<file path="src/rtl/forth_pkg.sv">
// Shared encodings for the Forth core emitter: command ops, instruction
// prefixes and the fixup-stack entry layout.
package forth_pkg;

    localparam int AW = 13;

    localparam logic [3:0] OP_LIT  = 4'd0;
    localparam logic [3:0] OP_ALU  = 4'd1;
    localparam logic [3:0] OP_CALL = 4'd2;
    localparam logic [3:0] OP_JMP  = 4'd3;
    localparam logic [3:0] OP_JZ   = 4'd4;
    localparam logic [3:0] OP_RET  = 4'd5;
    localparam logic [3:0] OP_IF   = 4'd6;
    localparam logic [3:0] OP_ELSE = 4'd7;
    localparam logic [3:0] OP_THEN = 4'd8;
    localparam logic [3:0] OP_ORG  = 4'd9;

    localparam logic        PFX_IMM = 1'b1;
    localparam logic [2:0]  PFX_ALU = 3'b000;
    localparam logic [2:0]  PFX_J   = 3'b001;
    localparam logic [2:0]  PFX_JAL = 3'b010;
    localparam logic [2:0]  PFX_JZ  = 3'b011;
    localparam logic [15:0] INSN_JR = 16'h0000;

    typedef enum logic {
        FK_JZ  = 1'b0,
        FK_JMP = 1'b1
    } fix_kind_e;

    typedef struct packed {
        fix_kind_e      kind;
        logic [AW-1:0]  addr;
    } fix_t;

    function automatic logic [15:0] patch_word(fix_t e, logic [AW-1:0] tgt);
        return {(e.kind == FK_JMP) ? PFX_J : PFX_JZ, tgt};
    endfunction

endpackage

</file>
<file path="src/rtl/prog_emitter_fixup_stack.sv">
// LIFO of pending forward-branch fixups; a simultaneous pop+push
// replaces the top entry in place.
module fixup_stack
    import forth_pkg::*;
#(
    parameter int DEPTH = 8
) (
    input  logic                       clk,
    input  logic                       rst,
    input  logic                       push,
    input  logic                       pop,
    input  fix_t                       din,
    output fix_t                       top,
    output logic                       full,
    output logic                       empty,
    output logic [$clog2(DEPTH):0]     count
);

    localparam int IW = $clog2(DEPTH);
    localparam int CW = IW + 1;

    fix_t           mem [DEPTH];
    logic [CW-1:0]  cnt;
    logic [IW-1:0]  tidx;
    logic [IW-1:0]  widx;
    logic           wr;

    assign tidx  = IW'(cnt - CW'(1));
    assign top   = mem[tidx];
    assign full  = (cnt == CW'(DEPTH));
    assign empty = (cnt == '0);
    assign count = cnt;

    always_comb begin
        wr   = 1'b0;
        widx = cnt[IW-1:0];
        if (push && pop && !empty) begin
            wr   = 1'b1;
            widx = tidx;
        end else if (push && !pop && !full) begin
            wr = 1'b1;
        end
    end

    always_ff @(posedge clk) begin
        if (wr) mem[widx] <= din;
    end

    always_ff @(posedge clk) begin
        if (rst) begin
            cnt <= '0;
        end else if (push && !pop && !full) begin
            cnt <= cnt + CW'(1);
        end else if (pop && !push && !empty) begin
            cnt <= cnt - CW'(1);
        end
    end

endmodule

</file>
<file path="src/rtl/prog_emitter.sv">
// Compile-command emitter writing encoded Forth instructions to program RAM.
// ELSE support (two-write sequence) is built only with PROG_EMITTER_ELSE_EN.
module prog_emitter
    import forth_pkg::*;
#(
    parameter int FIX_DEPTH = 8
) (
    input  logic                         clk,
    input  logic                         rst,
    input  logic                         cmd_valid,
    output logic                         cmd_ready,
    input  logic [3:0]                   cmd_op,
    input  logic [15:0]                  cmd_arg,
    output logic                         mem_we,
    output logic [12:0]                  mem_addr,
    output logic [15:0]                  mem_wdata,
    output logic [12:0]                  pc,
    output logic [$clog2(FIX_DEPTH):0]   depth,
    output logic [3:0]                   err
);

    logic          we_n;
    logic [12:0]   addr_n;
    logic [15:0]   data_n;
    logic [12:0]   pc_n;
    logic [3:0]    err_n;
    logic          emit;
    logic [15:0]   word;
    logic          hi_bad;
    logic          push;
    logic          pop;
    logic          full;
    logic          empty;
    fix_t          push_d;
    fix_t          top;

    fixup_stack #(.DEPTH(FIX_DEPTH)) u_fix (
        .clk   (clk),
        .rst   (rst),
        .push  (push),
        .pop   (pop),
        .din   (push_d),
        .top   (top),
        .full  (full),
        .empty (empty),
        .count (depth)
    );

    assign hi_bad = |cmd_arg[15:13];

`ifdef PROG_EMITTER_ELSE_EN
    typedef enum logic {IDLE, ELSE2} state_e;
    state_e        state, state_n;
    logic [12:0]   paddr, paddr_n;
    logic [15:0]   pdata, pdata_n;

    assign cmd_ready = (state == IDLE);
`else
    assign cmd_ready = 1'b1;
`endif

    always_comb begin
        we_n   = 1'b0;
        addr_n = mem_addr;
        data_n = mem_wdata;
        pc_n   = pc;
        err_n  = err;
        emit   = 1'b0;
        word   = '0;
        push   = 1'b0;
        pop    = 1'b0;
        push_d = '{kind: FK_JZ, addr: pc};
`ifdef PROG_EMITTER_ELSE_EN
        state_n = state;
        paddr_n = paddr;
        pdata_n = pdata;
        if (state == ELSE2) begin
            we_n    = 1'b1;
            addr_n  = paddr;
            data_n  = pdata;
            state_n = IDLE;
        end else
`endif
        if (cmd_valid && cmd_ready) begin
            unique case (1'b1)
                (cmd_op == OP_LIT): begin
                    if (cmd_arg[15]) err_n[0] = 1'b1;
                    else begin
                        emit = 1'b1;
                        word = {PFX_IMM, cmd_arg[14:0]};
                    end
                end
                // zero T-field bits would alias the return encoding
                (cmd_op == OP_ALU): begin
                    if (cmd_arg[12:9] == 4'd0) err_n[0] = 1'b1;
                    else begin
                        emit = 1'b1;
                        word = {PFX_ALU, cmd_arg[12:0]};
                    end
                end
                (cmd_op == OP_CALL),
                (cmd_op == OP_JMP),
                (cmd_op == OP_JZ): begin
                    if (hi_bad) err_n[0] = 1'b1;
                    else begin
                        emit = 1'b1;
                        word = {(cmd_op == OP_CALL) ? PFX_JAL :
                                (cmd_op == OP_JMP)  ? PFX_J : PFX_JZ,
                                cmd_arg[12:0]};
                    end
                end
                (cmd_op == OP_RET): begin
                    emit = 1'b1;
                    word = INSN_JR;
                end
                (cmd_op == OP_IF): begin
                    if (full) err_n[1] = 1'b1;
                    else begin
                        emit   = 1'b1;
                        word   = {PFX_JZ, 13'h0};
                        push   = 1'b1;
                        push_d = '{kind: FK_JZ, addr: pc};
                    end
                end
`ifdef PROG_EMITTER_ELSE_EN
                (cmd_op == OP_ELSE): begin
                    if (empty) err_n[2] = 1'b1;
                    else begin
                        emit    = 1'b1;
                        word    = {PFX_J, 13'h0};
                        pop     = 1'b1;
                        push    = 1'b1;
                        push_d  = '{kind: FK_JMP, addr: pc};
                        paddr_n = top.addr;
                        pdata_n = patch_word(top, pc + 13'd1);
                        state_n = ELSE2;
                    end
                end
`endif
                (cmd_op == OP_THEN): begin
                    if (empty) err_n[2] = 1'b1;
                    else begin
                        pop    = 1'b1;
                        we_n   = 1'b1;
                        addr_n = top.addr;
                        data_n = patch_word(top, pc);
                    end
                end
                (cmd_op == OP_ORG): begin
                    if (hi_bad) err_n[0] = 1'b1;
                    else pc_n = cmd_arg[12:0];
                end
                default: err_n[3] = 1'b1;
            endcase
            if (emit) begin
                we_n   = 1'b1;
                addr_n = pc;
                data_n = word;
                pc_n   = pc + 13'd1;
                if (pc == 13'h1FFF) err_n[3] = 1'b1;
            end
        end
    end

    always_ff @(posedge clk) begin
        if (rst) begin
            mem_we    <= 1'b0;
            mem_addr  <= '0;
            mem_wdata <= '0;
            pc        <= '0;
            err       <= '0;
        end else begin
            mem_we    <= we_n;
            mem_addr  <= addr_n;
            mem_wdata <= data_n;
            pc        <= pc_n;
            err       <= err_n;
        end
    end

`ifdef PROG_EMITTER_ELSE_EN
    always_ff @(posedge clk) begin
        if (rst) begin
            state <= IDLE;
            paddr <= '0;
            pdata <= '0;
        end else begin
            state <= state_n;
            paddr <= paddr_n;
            pdata <= pdata_n;
        end
    end
`endif

endmodule

</file>
<file path="config.mk">
export PLATFORM = asap7
export DESIGN_NAME = prog_emitter
export DESIGN_NICKNAME = d
export VERILOG_FILES = /design/src/rtl/forth_pkg.sv /design/src/rtl/prog_emitter_fixup_stack.sv /design/src/rtl/prog_emitter.sv
export SDC_FILE = /design/constraint.sdc
export NUM_CORES = 1
export LEC_CHECK = 0
export ABC_AREA = 1
export BUFFER_PORTS_ARGS = -buffer_cell BUFx2_ASAP7_75t_R
export CAP_MARGIN = 30
export CORE_MARGIN = 1
export CORE_UTILIZATION = 60
export CORNER = TC
export CTS_CLUSTER_DIAMETER = 20
export DETAILED_ROUTE_END_ITERATION = 10
export GPL_TIMING_DRIVEN = 0
export PLACE_DENSITY = 0.82
export RECOVER_POWER = 50
export SYNTH_ARGS = -nofsm -noshare
export SYNTH_HDL_FRONTEND = slang
export SYNTH_SLANG_ARGS = --single-unit
</file>
<file path="constraint.sdc">
# times in ps, capacitances in fF
create_clock -name clk -period 400 [get_ports clk]
set_input_delay 20 -clock clk [delete_from_list [all_inputs] [get_ports clk]]
set_output_delay 20 -clock clk [all_outputs]
set_load 2 [all_outputs]
</file>
; Yosys cells after proc, flatten, opt, wreduce, memory -nomap -nowiden
; Memories as Yosys holds them, arrays and structs flattened.
; Cells that the tools add are included.
[totals]
ff_bits = 51
mem_bits_rw = 104
inputBits = 23
output_inout_bits = 52
word_cells = 99
memories = 1
[classes]
addsub = 3
n_eq_ne = 15
mux = 43
bitwise = 1
reduce_logical = 27
[mem_list]
columns = memory, words, width, read_ports, rd_ports_with_merged_regs, write_ports, line
row1 = u_fix.mem, 8, 13, 1, 0, 1, prog_emitter_fixup_stack.sv:22  ; fix_t mem [DEPTH];
[ops]
columns = cell, count
row1 = 2-to-1 mux 13 bit, 7
row2 = 2-to-1 mux 16 bit, 4
row3 = one-hot mux 16 bit (4 select lines), 1
row4 = 2-to-1 mux 15 bit, 2
row5 = 2-to-1 mux 1 bit, 21
row6 = adder 13 x 1 -> 13 bit (second input constant), 1
row7 = equality test 13 bit (second input constant), 1
row8 = equality test 4 x 3 -> 1 bit (second input constant), 3
row9 = equality test 4 bit (second input constant), 3
row10 = zero test 4 bit, 3
row11 = AND reduction 3 bit, 4
row12 = OR reduction 9 bit, 1
row13 = equality test 4 x 2 -> 1 bit (second input constant), 2
row14 = 2-to-1 mux 4 bit, 2
row15 = logical AND 1 bit, 6
row16 = 2-to-1 mux 2 bit, 3
row17 = != test 2 x 1 -> 1 bit (second input constant), 3
row18 = nonzero test 2 bit, 3
row19 = OR reduction 3 bit, 2
row20 = one-hot mux 1 bit (5 select lines), 1
row21 = AND reduction 5 bit, 1
row22 = adder 4 x 1 -> 4 bit (second input constant), 1
row23 = equality test 4 x 1 -> 1 bit (second input constant), 1
row24 = zero test 1 bit, 4
row25 = other kinds (8), 9

; Longest topological paths before layout
[logic_depth]
word_depth = 11
depth_mapped = 11
mapped_depth_nobuf = 10

; Cells and area by module
; From an unflattened synthesis, not the netlist that was laid out.
[hier_totals]
hier_cells = 1199
area_unflattened_um2 = 154.023
[by_module_without_submodules]
columns = module, n_inst, cells_per_inst, area_per_inst_um2, seq_area_each_um2
row1 = fixup_stack, 1, 816, 107.907, 33.826
row2 = prog_emitter, 1, 383, 46.117, 13.705

; Worst setup path after synthesis
; Ideal clock, no wire load.
[synth_path]
path_kind = register to register
start = register u_fix.cnt[0] (netlist: u_fix.count[0])
end = memory u_fix.mem[6][1] in the netlist's numbering
setup_time_ps = 20.4
arrival_time_ps = 282.3
t_required_ps = 379.6
setup_slack_ps = 97.3
path_stages_with_launch = 11
n_path_buf = 3
synth_period_minus_slack_ps = 302.7
cell_sequence = DFFHQNx1 > BUFx4f > NAND2x2 > NOR3x2 > INVx1 > AND3x1 > BUFx2 > INVx2 > BUFx3 > OR3x1 > NAND2x1
[synth_via]
elab_chain_len = 11
elab_cells_between_ends = 21
cone_classes = 1 x add/sub / 1 x eq/ne / 11 x mux / 8 x reduce/logical
[synth_rtl]
columns = item, line
row1 = start: declaration, prog_emitter_fixup_stack.sv:23  ; logic [CW-1:0] cnt;
row2 = start signal: assignment, prog_emitter_fixup_stack.sv:53  ; cnt <= cnt + CW'(1);
row3 = start signal: assignment, prog_emitter_fixup_stack.sv:55  ; cnt <= cnt - CW'(1);
row4 = zero test 4 bit, prog_emitter_fixup_stack.sv:31  ; assign empty = (cnt == '0);
row5 = 2-to-1 mux 1 bit, prog_emitter.sv:141  ; if (empty) err_n[2] = 1'b1;
row6 = 2-to-1 mux 1 bit, prog_emitter.sv:85  ; unique case (1'b1)
row7 = 2-to-1 mux 1 bit, prog_emitter.sv:84  ; if (cmd_valid && cmd_ready) begin
row8 = zero test 1 bit, prog_emitter_fixup_stack.sv:40  ; end else if (push && !pop && !full) begin
row9 = logical AND 1 bit (2 in a row), prog_emitter_fixup_stack.sv:40
row10 = 2-to-1 mux 1 bit, prog_emitter_fixup_stack.sv:40
row11 = 2-to-1 mux 1 bit, prog_emitter_fixup_stack.sv:37  ; if (push && pop && !empty) begin
row12 = 2-to-1 mux 1 bit, prog_emitter_fixup_stack.sv:46  ; if (wr) mem[widx] <= din;
row13 = 2-to-1 mux 1 bit (implied by the code), prog_emitter_fixup_stack.sv:46
row14 = end: declaration, prog_emitter_fixup_stack.sv:22
; Several ways; a longest one is shown, not always the timed one.

; Final worst setup path
[layout_path]
start = register u_fix.cnt[1] (netlist: u_fix.count[1])
end = register err[3]
[layout_via]
elab_chain_len = 5
[layout_rtl]
columns = item, line
row1 = equality test 4 bit, prog_emitter_fixup_stack.sv:30  ; assign full = (cnt == CW'(DEPTH));
row2 = 2-to-1 mux 1 bit, prog_emitter.sv:117  ; if (full) err_n[1] = 1'b1;
row3 = one-hot mux 1 bit (5 select lines), prog_emitter.sv:85
row4 = 2-to-1 mux 1 bit, prog_emitter.sv:84
row5 = 2-to-1 mux 1 bit, prog_emitter.sv:155  ; if (emit) begin
row6 = end signal: assignment, prog_emitter.sv:177  ; err <= err_n;
row7 = end: declaration, prog_emitter.sv:19  ; output logic [3:0] err
; No other way between the ends. The select of a mux whose other input is x is not followed.
; A chain may end at the register's enable or synchronous reset.

==> metrics.txt <==
status=finished, final reports clean; top-level port count=between 70 and 80; Antenna Cells=0; Worst VDD drop=roughly 0.003 V; Initial Util=slightly above 60%; Leak=roughly 140 nW; Cells after Synth=between 1000 and 1500; M4 wire length=~390 µm; WL M2=about 1100 µm; Hold Path Cell Cnt=4; Post-Syn Nets=1068; Final Setup Violations=0; crit path capture type=flip-flop; Synth top area share=around 35%; chip width=16.6 µm; overall routing resource usage=roughly an eighth; Slew headroom=64.6%; Crit Path Max Fanout=10; R2R Setup Slk=23 ps; FFs w/ async S/R, synth=0%; vias per cell=~7.4; CTS tree=built; WP data required=between 400 and 500 ps; Final Hold Vio Count=0; DIE AREA=roughly 280 µm²; max-cap violation count=0; TritonCTS buffer count=17; critical path arrival=450 ps; antenna viol nets, final=0; Layout Utilization=69.6%; clk sinks=around 160; Final min period=377 ps; post-DP HPWL=around 2200 µm; Rows=53; top cells by area, synth=DFFHQNx1 (35%), NOR2x1 (14%), AO21x1 (7.7%), NAND2x1 (7.2%), OAI21x1 (7.0%); cell with the most instances after synthesis=NOR2x1; Hold WS=about 4.4 ps; worst skew pair latency=between 80 and 90 ps; DRC viols=0; Netlist cell types=34; total gr overflow=0; Worst Max-Slew Pin Slew=between 100 and 150 ps; Fill cells=1142; number of global-route vias before repair=about 8700; Synth Warn #=1; setup TNS=0 ps; synth cell count leaders=NOR2x1 (204), DFFHQNx1 (155), AO21x1 (112), NAND2x1 (105), INVx1 (94); ratio of cells with drive above 1 in the final layout=about a quarter; CP startpoint kind=flip-flop; gpl congestion=0.598; CTS max path bufs=2; die height=approximately 17 µm; Root Driver=BUFx4; drt total wl=roughly 3000 µm; sequential area share after synthesis=35.4%; Area growth, synth to finish=13.2%; Main synth FF type=DFFHQNx1; synthesized flop and latch total=~160; cell area after synthesis=between 100 and 150 µm²; Worst Reg-to-Reg Cells=12; fin crit share=a little over nine tenths; Avg Inst Size Synth=roughly 0.12 µm²; CTS H-Tree Depth=4; first-pass GRT wire length=between 4000 and 5000 µm; Worst-path clk slew=approximately 18 ps; Port Buffers=70; crit path kind=reg -> reg; core box area=around 210 µm²; Pwr Density=a little under 8000 mW/mm²; Min-Delay Path Class=in -> reg; via count=about 9500; worst slack, placed=around 49 ps; Total Nets Final=around 1200; total iterations of the first detailed-routing run=4; Yosys top cell by area=DFFHQNx1; initial DRC count=196; setup repair after global routing missed its margin=no; drt wl/cell=between 2 and 2.5 µm; clock skew=between 6 and 7 ps; max-slew violations=0; Achievable Freq=approximately 2700 MHz; largest net degree at the start of global routing=17; M3 wire len=1450 µm; PnR worst setup slack=23.1 ps
==> layout make-up <==
cell class	instances	area, µm²	area share (%)
Sequential cell	155	45.2	31.2
Clock inverter	10	1.92	1.33
Timing Repair Buffer	107	7.80	5.39
Multi-Input combinational cell	708	71.1	49.2
Tie cell	1	0.0437	0.0302
Tap cell	106	3.09	2.14
Clock buffer	22	4.53	3.13
Inverter	101	4.53	3.13
Buffer	80	6.40	4.42
==> timing repair <==
action,CTS,global route
setup buffers,0,0
endpoints found under the hold margin,44,1
resized for setup,0,0
endpoints found under the setup margin,0,0
hold buffers,36,1
==> cells by family (layout without fill, tap and decap cells) <==
family	count (synthesis)	in the layout	share of synthesized area, %
AO/OA/AOI/OAI	311	311	26.4
XOR/XNOR	7	7	0.879
buffers and inverters	181	320	8.75
flip-flops	155	155	35.4
other	1	1	0.0342
AND/OR/NAND/NOR	390	390	28.5
==> layer usage <==
| metal | GRT usage [%] | share of wire, % | up-vias |
|---|---|---|---|
| M3 | 26.5 | 48 | 723 |
| M5 | 3.76 | 3.4 | 2 |
| M4 | 3.32 | 13 | 95 |
| M2 | 30.8 | 35 | 5055 |
| M6 | 0 | 0.033 | 0 |
| M1 | - | - | 3624 |
| M7 | 0 | 0 | - |
==> worst max-delay path: stages (launching register included) <==
cell      delay, ps
DFFHQNx1         49
BUFx2            34
NAND2x2          33
NOR3x2           26
OAI21x1          24
NOR3x1           26
BUFx3            41
BUFx3            40
NOR2x1           20
OAI21x1          11
BUFx2            20
AOI21x1          11
BUFx2            21
==> placed cells by master, fill, tap and decap left out, types with 13 or more instances in the layout <==
master,n
AND2x2,13
AO21x1,112
AOI21x1,54
BUFx10,19
BUFx2,166
BUFx3,15
DFFHQNx1,155
INVx1,95
NAND2x1,107
NAND3x1,14
NOR2x1,205
OA21x2,29
OAI21x1,77
OAI22x1,25
OR3x1,29
==> flip-flops by register name, indices dropped and copies added, names as in the netlist <==
register	cells
u_fix.mem	104
mem_wdata	16
mem_addr	13
pc	13
err	4
u_fix.count	4
mem_we	1
==> stage by stage <==
stage | instance area [µm²] | power, mW | std cells
floorplan | 128 | 0.666 | 1045
global placement | 136 | 0.698 | 1221
detailed placement | 136 | 0.699 | 1221
CTS | 145 | 1.15 | 1289
global route | 145 | 1.17 | 1290
finish | 145 | 1.15 | 1290
==> where the power goes <==
| group | switching [mW] | internal (mW) |
|---|---|---|
| sequential | 0.0165 | 0.499 |
| combinational | 0.105 | 0.0694 |
| clock | 0.203 | 0.252 |
==> final timing paths <==
| path | start | endpoint |
|---|---|---|
| setup / recovery | u_fix.count[1]$_SDFFE_PP0P_ | err[3]$_SDFFE_PP0P_ |
| hold / removal | cmd_op[0] | err[2]$_SDFFE_PP0P_ |
| setup reg to reg | u_fix.count[1]$_SDFFE_PP0P_ | err[3]$_SDFFE_PP0P_ |
| hold reg to reg | u_fix.mem[2][12]$_DFFE_PP_ | u_fix.mem[2][12]$_DFFE_PP_ |
Note: power is estimated with default switching activity, not from simulation.
